### src/rtl/ff_stream_monitor_pkg.sv
// Shared constants for the op0 stream monitor: tag, pattern FSM encoding and reference pattern.
package ff_stream_monitor_pkg;

    localparam logic [19:0] ID_NUM  = 20'h66165;
    localparam logic [3:0]  PATTERN = 4'b1011;

    typedef enum logic [1:0] {
        S0   = 2'd0,
        S1   = 2'd1,
        S10  = 2'd2,
        S101 = 2'd3
    } pat_state_e;

endpackage

### src/rtl/ff_stream_monitor_sat_counter.sv
// Up-counter that stops at MAX instead of wrapping; sat flags the stopped value.
module sat_counter #(
    parameter int unsigned W   = 8,
    parameter logic [W-1:0] MAX = '1
) (
    input  logic         clk,
    input  logic         clear0,
    input  logic         inc,
    output logic [W-1:0] count,
    output logic         sat
);

    logic [W-1:0] count_q;

    always_ff @(posedge clk or negedge clear0) begin
        if (!clear0) begin
            count_q <= '0;
        end else if (inc && (count_q != MAX)) begin
            count_q <= count_q + W'(1);
        end
    end

    assign count = count_q;
    assign sat   = (count_q == MAX);

endmodule

### src/rtl/ff_stream_monitor.sv
// Samples the upstream op0 bitstream on enabled edges and reports history, edges and 1011 matches.
module ff_stream_monitor
    import ff_stream_monitor_pkg::*;
#(
    parameter int unsigned WIDTH = 8,
    parameter int unsigned CNT_W = 8
) (
    input  logic             clk,
    input  logic             clear0,
    input  logic             din,
    input  logic             en,
    output logic [WIDTH-1:0] shift_q,
    output logic             fill_valid,
    output logic             rise_pulse,
    output logic             match,
    output logic [CNT_W-1:0] match_count,
    output logic             count_sat,
    output logic [19:0]      id_num
);

    localparam int unsigned FILL_W = $clog2(WIDTH + 1);

    pat_state_e       state_q;
    logic [WIDTH-1:0] shift_r_q;
    logic [FILL_W-1:0] fill_q;
    logic             fill_valid_q;
    logic             prev_q;
    logic             rise_q;
    logic             match_q;
    logic             match_hit;

    // A sample completing 1011 is a 1 arriving while the FSM sits in S101.
    assign match_hit = en && (state_q == S101) && din;

    always_ff @(posedge clk or negedge clear0) begin
        if (!clear0) begin
            state_q      <= S0;
            shift_r_q    <= '0;
            fill_q       <= '0;
            fill_valid_q <= 1'b0;
            prev_q       <= 1'b0;
            rise_q       <= 1'b0;
            match_q      <= 1'b0;
        end else begin
            rise_q  <= 1'b0;
            match_q <= 1'b0;
            if (en) begin
                shift_r_q <= {shift_r_q[WIDTH-2:0], din};
                prev_q    <= din;
                rise_q    <= din & ~prev_q;
                match_q   <= match_hit;
                if (!fill_valid_q) begin
                    fill_q       <= fill_q + FILL_W'(1);
                    fill_valid_q <= (fill_q == FILL_W'(WIDTH - 1));
                end
                unique case (state_q)
                    S0:      state_q <= din ? S1   : S0;
                    S1:      state_q <= din ? S1   : S10;
                    S10:     state_q <= din ? S101 : S0;
                    S101:    state_q <= din ? S1   : S10;
                    default: state_q <= S0;
                endcase
            end
        end
    end

    sat_counter #(
        .W  (CNT_W),
        .MAX({CNT_W{1'b1}})
    ) u_match_cnt (
        .clk   (clk),
        .clear0(clear0),
        .inc   (match_hit),
        .count (match_count),
        .sat   (count_sat)
    );

    assign shift_q    = shift_r_q;
    assign fill_valid = fill_valid_q;
    assign rise_pulse = rise_q;
    assign match      = match_q;
    assign id_num     = ID_NUM;

endmodule

### config.mk
export PLATFORM = ihp-sg13g2
export DESIGN_NAME = ff_stream_monitor
export DESIGN_NICKNAME = d
export VERILOG_FILES = /design/src/rtl/ff_stream_monitor_pkg.sv /design/src/rtl/ff_stream_monitor_sat_counter.sv /design/src/rtl/ff_stream_monitor.sv
export SDC_FILE = /design/constraint.sdc
export NUM_CORES = 1
export LEC_CHECK = 0
export ABC_AREA = 1
export BUFFER_PORTS_ARGS = -buffer_cell sg13g2_buf_2
export CAP_MARGIN = 40
export CORE_MARGIN = 25
export CORE_UTILIZATION = 50
export DETAILED_ROUTE_END_ITERATION = 10
export GPL_ROUTABILITY_DRIVEN = 0
export GPL_TIMING_DRIVEN = 0
export HOLD_SLACK_MARGIN = 0.08
export PLACE_DENSITY = 0.87
export SETUP_SLACK_MARGIN = 0.1
export SLEW_MARGIN = 20
export SYNTH_ARGS = -nofsm -noshare
export SYNTH_HDL_FRONTEND = slang
export SYNTH_SLANG_ARGS = --single-unit
### constraint.sdc
create_clock -name clk -period 2.3 [get_ports clk]
set_clock_uncertainty 0.1 [all_clocks]
set_input_delay 0.115 -clock clk [delete_from_list [all_inputs] [get_ports clk]]
set_output_delay 0.115 -clock clk [all_outputs]
set_load 0.01 [all_outputs]
==> results of run 1 <==
-- cell usage in the layout (no fill, tap or decap), drive strengths merged --
cell	count
buf	56
dfrbpq	24
inv	16
nand2	16
nor2	13
tielo	11
tiehi	9
a21oi	6
o21ai	6
nor3	5
xnor2	4
nor2b	3
and3	2
nand3	2
xor2	2
dlygate4sd3	2
a21o	1
nand4	1
a22oi	1
-- state kept, by name, summed over array words and instances (netlist names) --
| register | cells |
|---|---|
| rise_pulse | 1 |
| shift_q | 7 |
| state_q | 2 |
| match | 1 |
| u_match_cnt.count | 8 |
| fill_q | 4 |
| fill_valid | 1 |
-- critical path, stage by stage (launching register included) --
cell and delay, ps:
dfrbpq_1 240, nand2_2 80, nor2_1 100, nand2_1 100
nor2_1 90, nand2_2 110, inv_1 50, buf_2 80
-- layout make-up --
class,count,area share (%)
timing repair buffer,30,11.1
inverter,16,3.50
clock buffer,5,1.82
tie,20,5.83
buffer,23,7.36
multi-input combinational,62,23.2
sequential,24,47.2
-- logic make-up (layout without fill, tap and decap cells) --
logic type             count (synthesis)  count (layout)  synth area share (%)
flip-flops                            24              24                  57.7
XOR/XNOR                               6               6                  4.27
buffers and inverters                 39              74                  13.3
other                                  2              20                 0.712
AO/OA/AOI/OAI                         14              14                  6.49
AND/OR/NAND/NOR                       42              42                  17.6
-- metrics by stage --
step / setup WS [ps] / util [%]
3_3_place_gp: 1270 / 61.8
2_1_floorplan: 1320 / -
6_report: 1040 / 65.0
3_5_place_dp: 1200 / 63.0
5_1_grt: 890 / 65.0
4_1_cts: 1030 / 65.0
-- power groups by stage --
| stage | logic (mW) | clock network [mW] | registers [mW] |
|---|---|---|---|
| after floorplan | 0.0877 | 0 | 0.720 |
| after detailed placement | 0.164 | 0 | 0.716 |
| after CTS | 0.168 | 0.128 | 0.707 |
| after global placement | 0.156 | 0 | 0.713 |
| after global routing | 0.189 | 0.145 | 0.714 |
| final | 0.167 | 0.125 | 0.706 |
-- repair_timing --
| item | in CTS | in global routing |
|---|---|---|
| hold endpoints to repair | 11 | 0 |
| hold buffers | 2 | 0 |
| gates resized for setup | 0 | 0 |
-- how the worst max path moves through the flow --
| stage | end | slack [ps] | depth (start not counted) |
|---|---|---|---|
| 4_1_cts | count_sat | 1030 | 7 |
| 6_report | count_sat | 1040 | 7 |
| 3_3_place_gp | u_match_cnt.count[0] | 1270 | 7 |
| 3_5_place_dp | u_match_cnt.count[1] | 1200 | 7 |
| 5_1_grt | count_sat | 890 | 7 |
| 2_1_floorplan | u_match_cnt.count[0] | 1320 | 7 |
-- metal layers --
metal	part of all wire, %	GRT usage, %	routed length [um]
Metal3	46	7.42	1810
Metal5	0	0	0
Metal2	52	10.8	2050
Metal4	1.7	0	66
==> run_results.csv, run 1 <==
group,metric,value,unit
sta,finalSetupViolations,0,
global_routing,grt_pass1_wl,6000,um
critical_path,startpoint,"u_match_cnt.count[0]",
logic_synthesis,ys_ff_latch,24,
drt,drt-vias-per-instance,4.83,
final_layout,regArea,0.00118,mm^2
drt,drt-total-wl,3920,um
global_routing,grt_overflow,0,
logic_synthesis,synth_area,0.00204,mm^2
worst_hold_path,hold_path_depth,2,
logic_synthesis,ys.flop_type,"dfrbpq_1",
power,total_power,0.999,mW
final_layout,multi_input_area,579,um^2
sta,hold_viol,0,
logic_synthesis,yosys.cell_types.count,22,
critical_path,worst_ep_arrival_time,1040,ps
critical_path,crit_required,2090,ps
clock_network,cts_num_sinks,24,
logic_synthesis,synth.area.top_cells,"dfrbpq_1, buf_1, nand2_1, inv_1, nor2_1",
clock_network,cts_setup_buffers,0,
drt,drc_errors,0,
final_layout,nFillCells,184,
power,combPwrFrac,16.7,%
sta,holdWs,196,ps
sta,rsz0062_at_grt,"false",
power,p_int,0.788,mW
logic_synthesis,ys_warn_count,1,
global_routing,grt_max_degree,9,
critical_path,cp-end-kind,"output pin",
final_layout,fin_nets,186,
power,ir_drop,3000,uV
placement,dp_hpwl,3220,um
critical_path,reg2regPathDepth,7,
clock_network,clkLatencyLatePin,200,ps
power,p_per_area,401,mW/mm^2
critical_path,rr_startpoint,"u_match_cnt.count[0]",
worst_hold_path,min_to,"fill_q[1]",
die,die_area,0.0130,mm^2
global_routing,antenna_found_initial,0,
worst_hold_path,hp-class,"flip-flop to flip-flop",
global_routing,grt_pass1_vias,935,
clock_network,cts_buffers,5,
sta,worst_pin_slew,231,ps
drt,drt_first_pass_iters,4,
die,initial_utilization,53.2,%
power,p_clk_share,12.5,%
logic_synthesis,postSynthAreaPerCell,16.1,um^2
sta,finalCritPeriodShare,54.7,%
placement,placed_cells,173,
critical_path,worst-setup-path-type,"flip-flop to output pin",
final_layout,drive_gt1_share,18.3,%
die,die_h,114,um
sta,drv_fanout,0,
critical_path,reg2reg_to,"u_match_cnt.count[1]",
logic_synthesis,post_synth_most_frequent_cells,"dfrbpq_1, buf_1, inv_1, nand2_1, nor2_1",
drt,num_vias,870,
logic_synthesis,yosysSeqAreaShare,57.7,%
sta,finalMaxSlewViolations,0,
die,taps,0,
final_layout,design_area,0.00249,mm^2
logic_synthesis,synth_top_cell_by_area,"dfrbpq_1",
clock_network,path_clk_slew,60,ps
power,p_switching,0.210,mW
final_layout,fin_cells,180,
power,cellLeakagePower,98.7,nW
sta,period_needed,1260,ps
worst_hold_path,worstHoldStart,"fill_q[1]",
clock_network,htree_levels,2,
placement,io_buffers,22,
die,io_pins,44,
logic_synthesis,netlist_instances,127,
drt,drtAntennaViolNets,0,
clock_network,cts_tree,"done",
die,die_w,114,um
die,coreArea,0.00383,mm^2
power,pwr-share-seq,70.7,%
critical_path,rrSetupSlack,1180,ps
clock_network,root_buffer,"buf_2",
logic_synthesis,yosysMostFrequentCell,"dfrbpq_1",
drt,drt-initial-drc-count,56,
final_layout,areaGrowthSynthToFinish,22.2,%
sta,fmax,795,MHz
critical_path,start_kind,"flip-flop",
clock_network,clk_path_buf_depth,2,
critical_path,cp_max_fo,7,
logic_synthesis,yosysTopAreaCellShare,57.7,%
status,run_status,"complete, no violations",
drt,wl_per_cell,21.8,um
job,maxCapViolCount,0,
sta,slew-limit-headroom,90.8,%
power,p_sw_share,21.1,%
final_layout,num_antenna_cells,0,
global_routing,grtUsageTotal,4.47,%
sta,final.setup.tns,0,ps
placement,place_area,0.00241,mm^2
die,row_count,16,
No activity file was read; power rests on OpenSTA's default activity.
==> inputs of run 2 (changes only) <==
--- a/config.mk
+++ b/config.mk
@@ -9,12 +9,12 @@
 export BUFFER_PORTS_ARGS = -buffer_cell sg13g2_buf_2
 export CAP_MARGIN = 40
 export CORE_MARGIN = 25
-export CORE_UTILIZATION = 50
+export CORE_UTILIZATION = 45
 export DETAILED_ROUTE_END_ITERATION = 10
 export GPL_ROUTABILITY_DRIVEN = 0
 export GPL_TIMING_DRIVEN = 0
 export HOLD_SLACK_MARGIN = 0.08
-export PLACE_DENSITY = 0.87
+export PLACE_DENSITY = 0.83
 export SETUP_SLACK_MARGIN = 0.1
 export SLEW_MARGIN = 20
 export SYNTH_ARGS = -nofsm -noshare
==> constraint.sdc (replaced) <==
create_clock -name clk -period 1 [get_ports clk]
set_clock_uncertainty 0.1 [all_clocks]
set_input_delay 0.05 -clock clk [delete_from_list [all_inputs] [get_ports clk]]
set_output_delay 0.05 -clock clk [all_outputs]
set_load 0.01 [all_outputs]
==> run 2 against run 1 <==
The run now ends with setup timing unresolved. Die area is 6.2% higher. Register-to-register slack got worse by 1200 ps. Clock power grew to 2.6 times the previous value. Via count increased by 13%. Highest routed layer unchanged. Routed wire length increased by 16%. Largest power group unchanged. First-iteration DRC count decreased by 29%. Global-route usage barely moved. Combinational power grew to 2.8 times the previous value. Sequential power grew 130%. Final cell count up 14%. Count of clock-buffer cells in the layout rose by 3.
==> run_results.csv, run 2 (synthesized netlist as in run 1, its figures left out) <==
group,metric,value,unit
sta,rsz0062_at_grt,"true",
critical_path,reg2regPathDepth,6,
global_routing,grt_overflow,0,
clock_network,cts_buffers,5,
power,ir_drop,9350,uV
critical_path,cp-end-kind,"flip-flop",
critical_path,worst_ep_arrival_time,1010,ps
die,die_area,0.0138,mm^2
critical_path,critical-path-top-delay-family,"buffers and inverters",
die,initial_utilization,47.6,%
critical_path,cp.depth,7,
drt,drt-total-wl,4550,um
final_layout,drive_gt1_share,25.2,%
critical_path,start_kind,"input pin",
critical_path,crit_required,980,ps
critical_path,crit_buf_inv,4,
final_layout,layout_common_cells,"buf_1, buf_2, dfrbpq_1",
clock_network,cts_num_sinks,24,
final_layout,regArea,0.00119,mm^2
global_routing,grt_max_degree,9,
power,p_per_area,877,mW/mm^2
worst_hold_path,hold_path_depth,5,
sta,finalSetupViolations,4,
critical_path,crit_path_frequent_cell,"inv_1",
clock_network,htree_levels,2,
drt,drt-initial-drc-count,40,
clock_network,clkLatencyLatePin,200,ps
global_routing,grtUsageTotal,4.44,%
sta,finalCritPeriodShare,103,%
drt,drt-vias-per-instance,4.77,
critical_path,rrSetupSlack,-20,ps
placement,dp_hpwl,3280,um
drt,drt_first_pass_iters,4,
worst_hold_path,hp-class,"input pin to flip-flop",
sta,hold_viol,0,
status,violations,"setup timing",
sta,final.setup.tns,-70.7,ps
clock_network,clk_path_buf_depth,2,
critical_path,worst-setup-path-type,"input pin to flip-flop",
sta,finalMaxSlewViolations,0,
die,die_h,117,um
clock_network,cts_tree,"done",
clock_network,path_clk_slew,70,ps
die,row_count,17,
sta,drv_fanout,0,
global_routing,grt_pass1_wl,6650,um
placement,io_buffers,22,
drt,wl_per_cell,22.1,um
final_layout,fin_nets,209,
die,coreArea,0.00429,mm^2
drt,drtAntennaViolNets,0,
drt,num_vias,983,
die,die_w,117,um
placement,place_area,0.00243,mm^2
critical_path,cp_max_fo,6,
die,io_pins,44,
final_layout,nFillCells,218,
final_layout,largest_register_ffs,8,
sta,period_needed,1030,ps
critical_path,max_stage_delay,430,ps
final_layout,areaGrowthSynthToFinish,35.8,%
sta,slew-limit-headroom,90.7,%
sta,fin_ws,-29.3,ps
die,taps,0,
clock_network,root_buffer,"buf_2",
final_layout,final_common_cell,"buf_1",
global_routing,grt_pass1_vias,984,
power,cellLeakagePower,110,nW
sta,fmax,972,MHz
drt,drc_errors,0,
status,run_status,"finished with violations",
job,maxCapViolCount,0,
final_layout,design_area,0.00277,mm^2
critical_path,worst_path_max_delay_cell,"dlygate4sd3_1",
sta,worst_pin_slew,234,ps
global_routing,antenna_found_initial,0,
final_layout,num_antenna_cells,0,
final_layout,multi_input_area,608,um^2
critical_path,path_cells,"buf_8 > dlygate4sd3_1 > inv_1 > nor2_2 > inv_1 > nor3_1 > xor2_1",
run 2: cell types whose count changed in the layout (fill, tap and decap cells not counted), sizes merged:
cell         previous run  this run
buf                    56        80
dlygate4sd3             2         4
run 2: worst paths after layout:
check | startpoint | endpoint
setup reg to reg | state_q[1] | u_match_cnt.count[6]
hold reg to reg | fill_q[3] | fill_q[3]
hold / removal | en | shift_q[1]
setup / recovery | en | fill_q[3]
max in group asynchronous | clear0 | u_match_cnt.count[4]
min in group asynchronous | clear0 | u_match_cnt.count[0]
run 2: worst reg2reg max path, stage delays in order, from the launching register on:
cell	delay, ps
dfrbpq_2	200
nand2_1	70
nor2_2	130
nand4_1	160
buf_2	120
nand2_2	30
nor2b_1	90
run 2: layout make-up:
class | count | area share (%)
tie cells | 20 | 5.24
clock buffers | 8 | 2.42
plain buffers | 23 | 6.62
inverters | 16 | 3.34
multi-input cells | 62 | 22.0
repair buffers | 53 | 17.6
flip-flops and latches | 24 | 42.9
run 2: where the power goes:
part | switching [mW] | total [mW] | internal (mW)
clock network | 0.196 | 0.330 | 0.134
logic | 0.248 | 0.463 | 0.215
registers | 0.0895 | 1.64 | 1.55
run 2: timing repair:
| action | 4_1_cts | 5_1_grt |
|---|---|---|
| resized for setup | 4 | 6 |
| hold endpoints to repair | 13 | 6 |
| setup endpoints to repair | 9 | 14 |
| setup buffers | 14 | 8 |
| pin swaps | 5 | 3 |
| hold buffers | 5 | 1 |
run 2: stage by stage:
step                cells  util, %  total power, mW  hold WS (ps)  setup slack (ps)
floorplan             145        -             1.88          47.0              79.7
global placement      167     55.9             2.02           125              6.96
detailed placement    172     56.7             2.06           136             -35.4
CTS                   199     63.2             2.41         -79.3              4.46
global route          206     64.6             2.55          99.2             -87.5
finish                206     64.6             2.43           102             -29.3
run 2: per-layer routing:
metal   global-route usage (%)  wire [um]  up-vias
Metal1                       -          -      532
Metal5                       0          0        -
Metal4                       0        103        0
Metal3                    6.35       1710       31
Metal2                    12.1       2730      420
==> inputs of run 3 (changes only) <==
--- a/config.mk
+++ b/config.mk
@@ -15,7 +15,7 @@
 export GPL_TIMING_DRIVEN = 0
 export HOLD_SLACK_MARGIN = 0.08
 export PLACE_DENSITY = 0.83
-export SETUP_SLACK_MARGIN = 0.1
+export SETUP_SLACK_MARGIN = 0.2
 export SLEW_MARGIN = 20
 export SYNTH_ARGS = -nofsm -noshare
 export SYNTH_HDL_FRONTEND = slang
==> run 3 against run 2 <==
Combinational power is 17% higher. The flow finishes with violations (hold timing, setup timing). Largest cell class unchanged. Via count up 7.4%. First-iteration DRC count up 70%. Flip-flop and latch count unchanged. Utilization rose by 1.0 points. Count of clock-buffer cells in the layout unchanged. Clock power up 4%. Critical path depth unchanged. Fmax is 0.29% higher. Final cell count increased by 1.9%. Total power up 3.9%. Critical endpoint is now count_sat.
==> run_results.csv, run 3 (synthesized netlist as in run 1, its figures left out) <==
group,metric,value,unit
drt,wl_metal4,213,um
job,maxCapViolCount,0,
critical_path,worst_path_max_delay_cell,"dfrbpq_2",
power,p_per_area,897,mW/mm^2
drt,wl_per_cell,23.1,um
drt,drtAntennaViolNets,0,
critical_path,cp.depth,7,
clock_network,cts_num_sinks,24,
sta,hold_viol,6,
die,row_count,17,
worst_hold_path,min_to,"shift_q[2]",
clock_network,cts_buffers,5,
die,initial_utilization,47.6,%
critical_path,rrSetupSlack,-20,ps
sta,drv_fanout,0,
critical_path,cp_max_fo,3,
drt,metal3_length,1720,um
sta,finalCritPeriodShare,103,%
critical_path,crit_buf_inv,2,
critical_path,critical-path-top-delay-family,"simple AND/OR/NAND/NOR gates",
clock_network,htree_levels,2,
global_routing,grtUsageTotal,4.62,%
critical_path,max_stage_delay,210,ps
sta,finalMaxSlewViolations,0,
clock_network,root_buffer,"buf_2",
die,coreArea,0.00429,mm^2
sta,fmax,974,MHz
global_routing,antenna_found_initial,0,
drt,drt-vias-per-instance,5.03,
status,violations,"hold timing, setup timing",
global_routing,grt_pass1_wl,6930,um
critical_path,crit_required,850,ps
die,die_area,0.0138,mm^2
power,cellLeakagePower,112,nW
critical_path,rr_startpoint,"state_q[0]",
drt,num_vias,1056,
critical_path,crit_path_frequent_cell,"nand2_2",
global_routing,grt_max_degree,9,
placement,preCtsSetupSlack,-52.3,ps
final_layout,fin_nets,213,
critical_path,reg2regPathDepth,7,
final_layout,largest_register_ffs,8,
clock_network,clkLatencyLatePin,200,ps
drt,drt_first_pass_iters,4,
final_layout,final_common_cell,"buf_1",
die,die_h,117,um
critical_path,worst-setup-path-type,"flip-flop to output pin",
sta,holdWs,-78.6,ps
sta,slew-limit-headroom,89.8,%
global_routing,grt_pass1_vias,1051,
sta,rsz0062_at_grt,"true",
final_layout,regArea,0.00119,mm^2
global_routing,grt_overflow,0,
clock_network,cts_tree,"done",
critical_path,worst_ep_arrival_time,880,ps
final_layout,num_antenna_cells,0,
placement,io_buffers,22,
die,io_pins,44,
critical_path,cp-end-kind,"output pin",
worst_hold_path,worstHoldStart,"en",
final_layout,multi_input_area,640,um^2
critical_path,path_cells,"nand2_2 > nor2_2 > nand2_2 > nor2_2 > nand2_2 > inv_1 > buf_2",
clock_network,clk_path_buf_depth,2,
final_layout,layout_common_cells,"buf_1, buf_2, dfrbpq_1",
drt,wl_metal2,2920,um
die,taps,0,
clock_network,path_clk_slew,70,ps
worst_hold_path,hold_path_depth,3,
die,die_w,117,um
critical_path,reg2reg_to,"u_match_cnt.count[5]",
power,ir_drop,6740,uV
status,run_status,"finished with violations",
sta,fin_ws,-26.3,ps
sta,period_needed,1030,ps
final_layout,areaGrowthSynthToFinish,37.9,%
critical_path,start_kind,"flip-flop",
final_layout,nFillCells,197,
drt,drt-total-wl,4850,um
placement,dp_hpwl,3300,um
final_layout,drive_gt1_share,28.6,%
drt,drc_errors,0,
sta,worst_pin_slew,255,ps
worst_hold_path,hp-class,"input pin to flip-flop",
sta,finalSetupViolations,6,
drt,drt-initial-drc-count,68,
## run 3: cell type report
| cell class | count | share of cell area (%) |
|---|---|---|
| flip-flops and latches | 24 | 42.3 |
| multi-input cells | 62 | 22.8 |
| repair buffers | 57 | 17.5 |
| plain buffers | 23 | 6.52 |
| tie cells | 20 | 5.16 |
| inverters | 16 | 3.42 |
| clock buffers | 8 | 2.39 |
## run 3: power by group
part	total (mW)	switching [mW]	internal, mW
logic	0.541	0.296	0.245
registers	1.64	0.0893	1.55
clock network	0.342	0.208	0.134
## run 3: worst register-to-register path, stage delays in order, from the launching register on
cell	delay [ps]
dfrbpq_2	220
nand2_2	70
nor2_2	110
buf_2	110
inv_4	30
nor3_2	100
nand2_2	70
xnor2_1	90
## run 3: routing by layer
layer / share of wire (%) / vias to the layer above / GRT usage (%)
Metal4: 4.4 / 0 / 0.640
Metal5: 0 / - / 0
Metal2: 60 / 472 / 12.6
Metal1: - / 538 / -
Metal3: 35 / 46 / 6.09
## run 3: worst max path at each step
stage,from,endpoint,slack [ps]
floorplan,u_match_cnt.count[0],u_match_cnt.count[6],80
global placement,state_q[0],u_match_cnt.count[6],7
detailed placement,state_q[0],u_match_cnt.count[6],-50
CTS,u_match_cnt.count[1],count_sat,4
global route,state_q[0],u_match_cnt.count[7],-110
finish,u_match_cnt.count[0],count_sat,-30
## run 3: timing repair
item / in CTS / in global routing
setup endpoints to repair: 12 / 17
endpoints found under the hold margin: 13 / 10
hold buffers: 2 / 2
resized for setup: 9 / 8
pin swaps: 10 / 9
setup buffers: 22 / 5
## run 3: stage by stage
stage               setup TNS (ps)  std cells  power (mW)  instance area, um^2  utilization (%)
floorplan                        0        145        1.88                 2200                -
global placement                 0        167        2.02                 2400             55.9
detailed placement           -76.2        172        2.06                 2430             56.7
CTS                              0        204        2.45                 2730             63.6
global route                  -655        210        2.63                 2810             65.6
finish                       -70.5        210        2.52                 2810             65.6
